<file path="src/rtl/ad_ser_pkg.sv">
// Shared constants, state encoding and frame packing for the AD serial transmitter.
package ad_ser_pkg;

    localparam int NCH        = 8;
    localparam int CH_W       = 24;
    localparam int FRAME_BITS = NCH * CH_W;
    localparam int BCNT_W     = 8;

    typedef enum logic [1:0] {
        IDLE  = 2'd0,
        READY = 2'd1,
        SHIFT = 2'd2,
        DONE  = 2'd3
    } state_t;

    typedef logic [FRAME_BITS-1:0]      frame_t;
    typedef logic [BCNT_W-1:0]          bcnt_t;
    typedef logic [NCH-1:0][CH_W-1:0]   ch_arr_t;

    localparam bcnt_t LAST_BIT = bcnt_t'(FRAME_BITS - 1);

    // Channel 0 (CH1) lands in the MSBs so the frame shifts out CH1[23] first.
    function automatic frame_t pack_frame(input ch_arr_t ch);
        frame_t f;
        f = '0;
        for (int k = 0; k < NCH; k++)
            f[FRAME_BITS-1-k*CH_W -: CH_W] = ch[k];
        return f;
    endfunction

endpackage

</file>
<file path="src/rtl/ad_clk_gen.sv">
// ad_clk phase divider: low for HALF_DIV cycles, then high for HALF_DIV cycles, while run is high.
module ad_clk_gen #(
    parameter int HALF_DIV = 1
) (
    input  logic clk,
    input  logic reset,
    input  logic run,
    output logic ad_clk,
    output logic fall_en,
    output logic rise_end
);

    localparam int CW = (HALF_DIV > 1) ? $clog2(HALF_DIV) : 1;
    localparam logic [CW-1:0] PH_LAST = CW'(HALF_DIV - 1);

    logic [CW-1:0] ph_cnt;
    logic          ph_end;

    assign ph_end   = (ph_cnt == PH_LAST);
    assign fall_en  = run & ~ad_clk & (ph_cnt == '0);
    assign rise_end = run &  ad_clk & ph_end;

    // Holding the divider cleared while run is low makes every run rise start a fresh low phase.
    always_ff @(posedge clk) begin
        if (reset || !run) begin
            ph_cnt <= '0;
            ad_clk <= 1'b0;
        end else if (ph_end) begin
            ph_cnt <= '0;
            ad_clk <= ~ad_clk;
        end else begin
            ph_cnt <= ph_cnt + 1'b1;
        end
    end

endmodule

</file>
<file path="src/rtl/ad_ser_ch.sv">
// 8-channel x 24-bit parallel-to-serial AD frame transmitter with a one-deep pending buffer.
module ad_ser_ch
    import ad_ser_pkg::*;
#(
    parameter int HALF_DIV  = 1,
    parameter int READY_CYC = 4
) (
    input  logic            clk,
    input  logic            reset,
    input  logic            load,
    input  logic [CH_W-1:0] data_CH1,
    input  logic [CH_W-1:0] data_CH2,
    input  logic [CH_W-1:0] data_CH3,
    input  logic [CH_W-1:0] data_CH4,
    input  logic [CH_W-1:0] data_CH5,
    input  logic [CH_W-1:0] data_CH6,
    input  logic [CH_W-1:0] data_CH7,
    input  logic [CH_W-1:0] data_CH8,
    output logic            busy,
    output logic            frame_done,
    output logic            overrun,
    output logic            ad_ready,
    output logic            ad_clk,
    output logic            ad_data
);

    localparam int RC_W = (READY_CYC > 1) ? $clog2(READY_CYC) : 1;
    localparam logic [RC_W-1:0] RDY_LAST = RC_W'(READY_CYC - 1);

    state_t          state, state_nxt;
    ch_arr_t         ch;
    frame_t          din, shreg, pend;
    logic            pend_vld;
    bcnt_t           bit_cnt;
    logic [RC_W-1:0] rdy_cnt;
    logic            rdy_last;
    logic            run, fall_en, rise_end;
    logic            ld_din, ld_pend, cap_pend, drop;

    assign ch       = {data_CH8, data_CH7, data_CH6, data_CH5,
                       data_CH4, data_CH3, data_CH2, data_CH1};
    assign din      = pack_frame(ch);
    assign rdy_last = (rdy_cnt == RDY_LAST);
    assign run      = (state == SHIFT);

    ad_clk_gen #(
        .HALF_DIV (HALF_DIV)
    ) u_clk_gen (
        .clk      (clk),
        .reset    (reset),
        .run      (run),
        .ad_clk   (ad_clk),
        .fall_en  (fall_en),
        .rise_end (rise_end)
    );

    always_ff @(posedge clk) begin
        if (reset) state <= IDLE;
        else       state <= state_nxt;
    end

    always_comb begin
        state_nxt = state;
        ld_din    = 1'b0;
        ld_pend   = 1'b0;
        cap_pend  = 1'b0;
        drop      = 1'b0;
        case (state)
            IDLE: begin
                if (load) begin
                    ld_din    = 1'b1;
                    state_nxt = READY;
                end
            end
            READY: begin
                if (rdy_last) state_nxt = SHIFT;
            end
            SHIFT: begin
                if (rise_end && bit_cnt == LAST_BIT) state_nxt = DONE;
            end
            DONE: begin
                if (pend_vld) begin
                    ld_pend   = 1'b1;
                    state_nxt = READY;
                end else if (load) begin
                    ld_din    = 1'b1;
                    state_nxt = READY;
                end else begin
                    state_nxt = IDLE;
                end
            end
            default: state_nxt = IDLE;
        endcase
        // A pending slot being drained this cycle is free for a simultaneous load.
        if (load && state != IDLE && !ld_din) begin
            if (!pend_vld || ld_pend) cap_pend = 1'b1;
            else                      drop     = 1'b1;
        end
    end

    always_ff @(posedge clk) begin
        if (reset) begin
            shreg      <= '0;
            pend       <= '0;
            pend_vld   <= 1'b0;
            bit_cnt    <= '0;
            rdy_cnt    <= '0;
            busy       <= 1'b0;
            frame_done <= 1'b0;
            overrun    <= 1'b0;
            ad_ready   <= 1'b0;
            ad_data    <= 1'b0;
        end else begin
            busy       <= (state_nxt != IDLE);
            frame_done <= (state_nxt == DONE);
            overrun    <= drop;
            ad_ready   <= (state_nxt == READY);

            // shreg MSB always holds the bit to present at the next low phase.
            if (ld_din)       shreg <= din;
            else if (ld_pend) shreg <= pend;
            else if (fall_en) shreg <= shreg << 1;

            if (cap_pend) begin
                pend     <= din;
                pend_vld <= 1'b1;
            end else if (ld_pend) begin
                pend_vld <= 1'b0;
            end

            if (state == READY) rdy_cnt <= rdy_cnt + 1'b1;
            else                rdy_cnt <= '0;

            if (state != SHIFT) bit_cnt <= '0;
            else if (rise_end)  bit_cnt <= bit_cnt + 1'b1;

            if (state == READY && rdy_last)
                ad_data <= shreg[FRAME_BITS-1];
            else if (rise_end)
                ad_data <= (bit_cnt == LAST_BIT) ? 1'b0 : shreg[FRAME_BITS-1];
            else if (state != SHIFT)
                ad_data <= 1'b0;
        end
    end

endmodule

</file>
<file path="config.mk">
export PLATFORM = ihp-sg13g2
export DESIGN_NAME = ad_ser_ch
export DESIGN_NICKNAME = d
export VERILOG_FILES = /design/src/rtl/ad_ser_pkg.sv /design/src/rtl/ad_clk_gen.sv /design/src/rtl/ad_ser_ch.sv
export SDC_FILE = /design/constraint.sdc
export NUM_CORES = 1
export LEC_CHECK = 0
export BUFFER_PORTS_ARGS = -buffer_cell sg13g2_buf_2
export CAP_MARGIN = 20
export CORE_UTILIZATION = 45
export DETAILED_ROUTE_END_ITERATION = 8
export MAX_ROUTING_LAYER = Metal4
export PLACE_DENSITY_LB_ADDON = 0.3
export SLEW_MARGIN = 15
export SYNTH_ARGS = -nofsm -noshare
export SYNTH_HDL_FRONTEND = slang
export SYNTH_SLANG_ARGS = --single-unit
</file>
<file path="constraint.sdc">
create_clock -name clk -period 3.7 [get_ports clk]
set_clock_uncertainty 0.1 [all_clocks]
set_input_delay 0.185 -clock clk [delete_from_list [all_inputs] [get_ports clk]]
set_output_delay 0.185 -clock clk [all_outputs]
set_load 0.03 [all_outputs]
</file>
==> results.ini, run 1 <==
[worst_setup_path]
worstSetupStartpointType = flip-flop
crit_path_frequent_cell = buf_1
path_delay_family = buffers and inverters
critPathBufInv = 5
critPathCaptureType = flip-flop
cp.required_ns = 3.76
crit_chain = buf_1, or2_2, a21o_1, buf_1, buf_1, buf_1, buf_1, mux2_1, nand2_1, a21oi_2
slowest_stage = a21o_1
arrival_ns = 2.28
path_max_fanout = 8
cpPeakStageDelay_ns = 0.26
crit_type = flip-flop to flip-flop

[logic_synthesis]
netlist_area_um2 = 42600
synth_ff_type = dfrbpq_1
yosysSeqAreaShare_pct = 46.4
ys_ff_latch = 404
ys.warnings.count = 1
synthCells = 2201
syn_area_per_cell_um2 = 19.4
synth.distinct_cells = 34

[route]
drc = 0
routed_via_density = 5.41
vias = 16915
dr.pass1.iters = 5
drt_iter0_drc = 585
routedWlPerCell_um = 25.2
ant_nets = 0
wirelength_mm = 78.9

[outcome]
run_status = finished clean

[clock_tree]
numCtsBuffers = 60
cts.htree.levels = 3
clk_path_buf_depth = 3
path_clk_slew_ns = 0.02
clkLatencyLatePin_ns = 0.30
cts_tree = built
cts_root_buffer = buf_16
cts_resized = 0
clock_sinks = 404

[sta]
grt_setup_unrepaired = no
period_needed_ns = 2.22
setup_tns_ns = 0
slew_viol_final = 0
fanout_violations = 0
worstMarginPinSlew_ns = 0.353
min_period_over_period_pct = 59.9
slew_headroom_pct = 85.9
setup_viol = 0
fmax_ghz = 0.451
finalHoldViolations = 0
hold_slack_ns = 0.0403

[floorplan]
start_util_pct = 45.3
die_w_um = 343
row_count = 81
chipHeight_um = 343
die_area_um2 = 118000
num_tap_cells = 0
ios = 201
core_um2 = 94100

[place]
routabilityCongestion = 0.635
dp_hpwl_mm = 59.5
port_buffers = 200

[global_routing]
grt_pass1_wl_mm = 125
antenna_found_initial = 0
grt_overflow = 0
grt_start_max_net_pins = 9
grt_pass1_vias = 18759
grtUsageTotal_pct = 12.0

[power_and_ir_drop]
ir_drop_mv = 4.97
p_leak_nw = 3010
p_per_area_nw_per_um2 = 214

[final_layout]
mostFrequentLayoutCells = nand2_1, dfrbpq_1, tiehi, mux2_1, nand2_2
final_common_cell = nand2_1
nets = 3320
num_antenna_cells = 0
area_growth_syn_to_layout_pct = 20.7
drive_gt1_share_pct = 25.8

[worst_hold_path]
hold_class = input port to flip-flop

[run]
maxCapViolCount = 0

stage by stage:
| step | cells | utilization, % | total power, mW | area [um^2] | worst slack [ns] |
|---|---|---|---|---|---|
| floorplan | 2604 | - | 6.93 | 45600 | 2.38 |
| global placement | 2871 | 48.2 | 7.02 | 45400 | 1.56 |
| detailed placement | 2871 | 48.2 | 7.04 | 45400 | 1.49 |
| CTS | 3129 | 54.7 | 11.1 | 51500 | 1.45 |
| global route | 3129 | 54.7 | 11.3 | 51500 | 1.30 |
| finish | 3129 | 54.7 | 11.0 | 51500 | 1.48 |
path summary, 6_finish.rpt:
kind                                           start  cells past startpoint                 endpoint  slack (ns)
worst min-delay path                     data_CH8[1]                      3     pend[1]$_SDFFE_PP0P_        0.04
worst max-delay path             state[0]$_SDFF_PP0_                     10  shreg[134]$_SDFFE_PP0P_        1.48
worst max register to register   state[0]$_SDFF_PP0_                     10  shreg[134]$_SDFFE_PP0P_        1.48
worst min register to register  pend[7]$_SDFFE_PP0P_                      2     pend[7]$_SDFFE_PP0P_        0.20
worst register-to-register path: cells and delay by family (launching register included):
kind | cells | stage delay (ns)
buf+inv | 5 | 1.07
simple gates | 2 | 0.19
flops | 1 | 0.20
compound gates | 2 | 0.32
mux | 1 | 0.21
per-layer routing:
layer   vias up  GRT usage, %  routed length, um
Metal2     7601          21.5              43000
Metal3      181          13.9              34500
Metal4        0         0.129               1300
Metal5        -             -                  0
Metal1     9133             -                  -
state kept, by name, summed over array words and instances (netlist names):
signal            count
ad_data               1
ad_ready              1
bit_cnt               8
busy                  1
frame_done            1
overrun               1
pend                192
pend_vld              1
rdy_cnt               2
shreg               192
state                 2
u_clk_gen.ad_clk      1
u_clk_gen.ph_cnt      1
kinds of logic (layout without fill, tap and decap cells):
logic type,count (synthesis),after routing,share of synthesized area [%]
compound gates,396,396,10.7
xor+xnor,10,10,0.340
buf+inv,186,711,9.02
flops,404,404,46.4
mux,382,382,16.3
other cells,2,405,0.0340
simple gates,821,821,17.2
synth_stat cells, types with 2 or more instances:
master    number  area (um^2)
and3_1         2         25.4
inv_1          2         10.9
a21o_1         2         25.4
a21oi_2      180         2610
a22oi_1        2         21.7
mux2_1       382         6930
nor3_1         5         45.4
nand2_2      350         3810
buf_4         32          464
nor2_1        14          102
nand4_1        3         32.7
nand2_1      425         3080
nand3b_1       2         25.4
xor2_1         4         58.1
buf_16        42         1910
or2_2          3         32.7
o21ai_1        3         27.2
a21oi_1      209         1900
xnor2_1        6         87.1
nand2b_1       5         45.4
nand3_1        2         18.1
buf_2         26          236
nor2b_1        3         27.2
buf_1         46          334
dfrbpq_1     404        19800
nor2_2         2         21.8
buf_8         38          896
timing repair:
action | 4_1_cts | 5_1_grt
setup buffers | 0 | 0
hold endpoints to repair | 193 | 0
hold buffers | 192 | 0
report_power, final:
group	internal (mW)	total, mW	switching, mW
registers	6.14	6.20	0.0636
clock network	2.55	3.90	1.35
logic	0.441	0.927	0.486
area by class of cell:
type                            instances  area [um^2]
Clock buffer                           65         2950
Clock inverter                          1         10.9
Fill cell                            4985        42600
Inverter                                2         10.9
Multi-Input combinational cell       1609        19000
Sequential cell                       404        19800
Tie cell                              405         2940
Timing Repair Buffer                  643         6780
Power figures use the tool's default switching activity.
==> run 2: changes to the inputs <==
- clock period: 3.7 -> 1.9 ns (I/O delays scaled with it)
==> results.ini, run 2 (synthesis results as in run 1) <==
[place]
dp_hpwl_mm = 60.9  ; +2.2%
place_inst = 2920  ; +1.7%
port_buffers = 200  ; unchanged
routabilityCongestion = 0.618  ; -2.6%
placed_area_um2 = 46300  ; +1.9%

[clock_tree]
clock_sinks = 404  ; unchanged
clkLatencyLatePin_ns = 0.29  ; about the same
clk_path_buf_depth = 3  ; unchanged
cts_root_buffer = buf_16
numCtsBuffers = 60  ; unchanged
cts_tree = built
cts.htree.levels = 3  ; unchanged
path_clk_slew_ns = 0.03  ; about the same

[global_routing]
antenna_found_initial = 0  ; unchanged
grtUsageTotal_pct = 12.2  ; +0.18 points
grt_overflow = 0  ; unchanged
grt_pass1_vias = 18758  ; -0.0053%
grt_start_max_net_pins = 9  ; unchanged
grt_pass1_wl_mm = 127  ; +1.4%

[worst_setup_path]
critPathCaptureType = flip-flop
cpPeakStageDelay_ns = 0.24  ; -0.02 ns
arrival_ns = 1.80  ; -0.48 ns
r2r-end = shreg[7]$_SDFFE_PP0P_
slowest_stage = buf_1
r2r_slack_ns = 0.16  ; -1.32 ns
path_max_fanout = 8  ; unchanged
worstSetupStartpointType = flip-flop
path_delay_family = buffers and inverters
crit_path_frequent_cell = buf_1
crit_chain = nand3_1, buf_4, buf_1, buf_1, buf_1, mux2_1, mux2_1, nand2_1, a21oi_2
r2r-start = pend_vld$_SDFFE_PP0P_
crit_type = flip-flop to flip-flop
cp.required_ns = 1.96  ; -1.80 ns
critPathBufInv = 4  ; -1
rr_worst_depth = 9  ; -1

[route]
ant_nets = 0  ; unchanged
dr.pass1.iters = 4  ; -1
drc = 0  ; unchanged
drt_iter0_drc = 654  ; +12%
wirelength_mm = 80.3  ; +1.9%
vias = 16949  ; +0.20%
routed_via_density = 5.33  ; -1.4%
routedWlPerCell_um = 25.3  ; +0.21%

[power_and_ir_drop]
ir_drop_mv = 14.1  ; +180%
p_leak_nw = 2960  ; -1.6%
p_per_area_nw_per_um2 = 411  ; +92%

[final_layout]
mostFrequentLayoutCells = nand2_1, dfrbpq_1, tiehi, mux2_1, nand2_2
fill_cells = 4985  ; unchanged
drive_gt1_share_pct = 27.9  ; +2.2 points
fin_cells = 3181  ; +1.7%
area_growth_syn_to_layout_pct = 22.8
num_antenna_cells = 0  ; unchanged
final_common_cell = nand2_1
reg.largest.list = pend (192), shreg (192), bit_cnt (8)
nets = 3372  ; +1.6%
fin_area_um2 = 52400  ; +1.8%

[floorplan]
die_w_um = 343  ; unchanged
ios = 201  ; unchanged
start_util_pct = 45.3  ; unchanged
die_area_um2 = 118000  ; unchanged
chipHeight_um = 343  ; unchanged
core_um2 = 94100  ; unchanged
row_count = 81  ; unchanged
num_tap_cells = 0  ; unchanged

[sta]
slew_viol_final = 0  ; unchanged
setup_viol = 0  ; unchanged
min_period_over_period_pct = 91.5  ; +32 points
fanout_violations = 0  ; unchanged
period_needed_ns = 1.74  ; -0.478 ns
setup_tns_ns = 0  ; unchanged
grt_setup_unrepaired = no
slew_headroom_pct = 88.6  ; +2.6 points
fmax_ghz = 0.575  ; +28%
worstMarginPinSlew_ns = 0.287  ; -0.0664 ns
finalHoldViolations = 0  ; unchanged
hold_slack_ns = 0.0721  ; +0.0317 ns

[worst_hold_path]
holdPathEnd = pend[11]$_SDFFE_PP0P_
min_from = reset
hold_class = input port to flip-flop
hold_depth = 3  ; unchanged

[outcome]
run_status = finished clean

[run]
maxCapViolCount = 0  ; unchanged

==> run 2: cell types whose count changed in the layout (fill, tap and decap cells not counted) <==
cell and delta:
a21o_1 -1, a21o_2 +1, buf_1 -30, buf_2 +44, buf_4 +17, buf_8 +20
dlygate4sd3_1 +1
==> run 2: worst max-delay path by stage <==
stage	from	to	depth (start not counted)	slack [ns]
3_5_place_dp	pend_vld$_SDFFE_PP0P_	shreg[16]$_SDFFE_PP0P_	8	0.04
4_1_cts	pend_vld$_SDFFE_PP0P_	shreg[16]$_SDFFE_PP0P_	8	0.03
6_report	pend_vld$_SDFFE_PP0P_	shreg[7]$_SDFFE_PP0P_	9	0.16
5_1_grt	state[0]$_SDFF_PP0_	shreg[46]$_SDFFE_PP0P_	8	0.01
2_1_floorplan	state[0]$_SDFF_PP0_	shreg[10]$_SDFFE_PP0P_	10	0.58
3_3_place_gp	pend_vld$_SDFFE_PP0P_	shreg[16]$_SDFFE_PP0P_	8	0.11
==> run 2: layout make-up <==
cell class | instances | area [um^2] | area share, %
Clock buffer | 65 | 2950 | 5.63
Clock inverter | 1 | 10.9 | 0.0208
Inverter | 2 | 10.9 | 0.0208
Multi-Input combinational cell | 1609 | 19000 | 36.3
Sequential cell | 404 | 19800 | 37.8
Tie cell | 405 | 2940 | 5.61
Timing Repair Buffer | 695 | 7690 | 14.7
==> run 2: routing by layer <==
layer,track usage (%),up-vias,routed length (um)
Metal1,-,9258,-
Metal2,21.5,7528,43400
Metal3,14.4,163,35800
Metal4,0.147,0,1090
Metal5,-,-,0
==> run 2: worst register-to-register path, delay by kind of cell, from the launching register on <==
family,cells,stage delay [ns]
AND/OR/NAND/NOR,2,0.13
buffers and inverters,4,0.78
multiplexers,2,0.32
AO/OA/AOI/OAI,1,0.05
flip-flops,1,0.23
==> run 2: repair_timing <==
item,in CTS,in global routing
endpoints found under the hold margin,375,0
setup buffers,0,2
setup endpoints to repair,0,39
gates resized for setup,0,2
hold buffers,193,0
==> run 2: through the flow <==
step           utilization [%]  power (mW)  setup WS, ns
6_report                  55.7        21.5         0.162
5_1_grt                   55.7        22.2        0.0102
4_1_cts                   55.7        21.7        0.0325
3_5_place_dp              49.2        13.8        0.0450
3_3_place_gp              49.2        13.8         0.110
2_1_floorplan                -        13.5         0.584
==> run 2: where the power goes <==
group	switching [mW]	internal [mW]	total (mW)
sequential	0.127	12.0	12.1
clock	2.59	4.97	7.57
combinational	0.963	0.939	1.90
total	3.68	17.9	21.5
==> run 3: changes to the inputs <==
- BUFFER_PORTS_ARGS: -buffer_cell sg13g2_buf_2 -> not set
- CORE_UTILIZATION: 45 -> 55
- DONT_BUFFER_PORTS: not set -> 1
==> results.ini, run 3 (synthesis results as in run 1) <==
[clock_tree]
path_clk_slew_ns = 0.02  ; about the same
clock_sinks = 404  ; unchanged
numCtsBuffers = 60  ; unchanged
clk_path_buf_depth = 3  ; unchanged
clkLatencyLatePin_ns = 0.29  ; about the same
cts_root_buffer = buf_16
cts_tree = built
cts.htree.levels = 3  ; unchanged

[route]
drc = 0  ; unchanged
vias = 16289  ; -3.9%
wl_metal3_mm = 33.0  ; -7.8%
ant_nets = 0  ; unchanged
wirelength_mm = 77.0  ; -4.1%
drt_iter0_drc = 651  ; -0.46%
dr.pass1.iters = 4  ; unchanged
wl_metal2_mm = 43.1  ; -0.82%
routedWlPerCell_um = 26.3  ; +4.2%
metal4_length_um = 894  ; -18%
routed_via_density = 5.57  ; +4.4%

[run]
maxCapViolCount = 0  ; unchanged

[place]
routabilityCongestion = 0.621  ; +0.44%
port_buffers = 0  ; -100%
dp_hpwl_mm = 54.4  ; -11%
place_inst = 2651  ; -9.2%
place_ws_ns = 0.123  ; +0.0776 ns

[worst_setup_path]
path_max_fanout = 8  ; unchanged
arrival_ns = 1.82  ; +0.02 ns
crit_type = flip-flop to flip-flop
cp.required_ns = 1.97  ; about the same
worstSetupStartpointType = flip-flop
r2r_slack_ns = 0.15  ; -0.02 ns
critPathCaptureType = flip-flop

[final_layout]
area_growth_syn_to_layout_pct = 18.3
final_common_cell = nand2_1
mostFrequentLayoutCells = nand2_1, tiehi, dfrbpq_1, mux2_1, nand2_2
fill_cells = 3556  ; -29%
nets = 3118  ; -7.5%
reg.largest.list = pend (192), shreg (192), bit_cnt (8)
final_util_pct = 65.8  ; +10 points
fin_cells = 2927  ; -8.0%
num_antenna_cells = 0  ; unchanged
drive_gt1_share_pct = 23.6  ; -4.3 points

[sta]
worstMarginPinSlew_ns = 0.739  ; +0.453 ns
grt_setup_unrepaired = no
finalHoldViolations = 154  ; +154
setup_viol = 0  ; unchanged
fanout_violations = 1  ; +1
fmax_ghz = 0.570  ; -0.97%
min_period_over_period_pct = 92.4  ; +0.90 points
setup_tns_ns = 0  ; unchanged
slew_headroom_pct = 70.5  ; -18 points
worst_slack_ns = 0.145  ; -0.0171 ns
slew_viol_final = 0  ; unchanged
period_needed_ns = 1.75  ; +0.0171 ns
hold_slack_ns = -0.140  ; -0.212 ns

[global_routing]
grt_start_max_net_pins = 395  ; +386
grtUsageTotal_pct = 14.0  ; +1.8 points
grt_pass1_wl_mm = 122  ; -3.6%
antenna_found_initial = 0  ; unchanged
grt_overflow = 0  ; unchanged
grt_pass1_vias = 17879  ; -4.7%

[power_and_ir_drop]
p_per_area_nw_per_um2 = 422  ; +2.7%
p_leak_nw = 2010  ; -32%
ir_drop_mv = 10.6  ; -25%
power_mw = 21.3  ; -1.0%

[outcome]
run_status = finished with violations
violations = hold timing, fanout limit

[floorplan]
chipHeight_um = 313  ; -8.6%
core_um2 = 76700  ; -18%
num_tap_cells = 0  ; unchanged
die_w_um = 313  ; -8.6%
row_count = 73  ; -9.9%
ios = 201  ; unchanged
start_util_pct = 55.6  ; +10 points
die_area_um2 = 98300  ; -16%

[worst_hold_path]
hold_class = input port to flip-flop

==> run 3: final timing paths <==
check             cells past startpoint             startpoint                    end
setup / recovery                      9    state[1]$_SDFF_PP0_   pend[5]$_SDFFE_PP0P_
hold / removal                        1                  reset  pend[17]$_SDFFE_PP0P_
setup reg to reg                      9    state[1]$_SDFF_PP0_   pend[5]$_SDFFE_PP0P_
hold reg to reg                       2  pend[51]$_SDFFE_PP0P_  pend[51]$_SDFFE_PP0P_
==> run 3: final cells by class <==
class | count | area [um^2] | area share [%]
Sequential cell | 404 | 19800 | 39.2
Clock inverter | 1 | 10.9 | 0.0216
Inverter | 2 | 10.9 | 0.0216
Timing Repair Buffer | 441 | 5770 | 11.4
Clock buffer | 65 | 2950 | 5.84
Multi-Input combinational cell | 1609 | 19000 | 37.6
Tie cell | 405 | 2940 | 5.82
==> run 3: timing repair <==
item,CTS,global route
hold buffers,204,3
endpoints found under the hold margin,392,30
setup buffers,0,3
endpoints found under the setup margin,0,8
gates resized for setup,0,9
==> run 3: per-stage QoR <==
step                hold slack [ns]  instance area [um^2]
CTS                          -0.143                 50300
global route                 0.0201                 50500
floorplan                    0.0939                 45600
finish                       -0.140                 50500
detailed placement           0.0977                 44100
global placement             0.0960                 44100
==> run 3: report_power, final <==
group / switching (mW) / total [mW] / internal (mW)
Sequential: 0.133 / 12.1 / 12.0
Clock: 2.59 / 7.57 / 4.97
Combinational: 0.829 / 1.67 / 0.842
==> run 3: worst max-delay path, cell delays in order, from the launching register on <==
cell and delay, ns:
dfrbpq_2 0.21, buf_2 0.11, xnor2_1 0.11, o21ai_1 0.14
and2_1 0.17, buf_8 0.12, buf_1 0.14, nand2_1 0.08
a21oi_1 0.07, dlygate4sd3_1 0.39
==> run 3: per-layer routing <==
metal	GRT usage, %	part of all wire (%)	vias up
Metal1	-	-	8734
Metal2	25.5	56	7410
Metal3	15.9	43	145
Metal4	0.104	1.2	0
Metal5	-	0	-
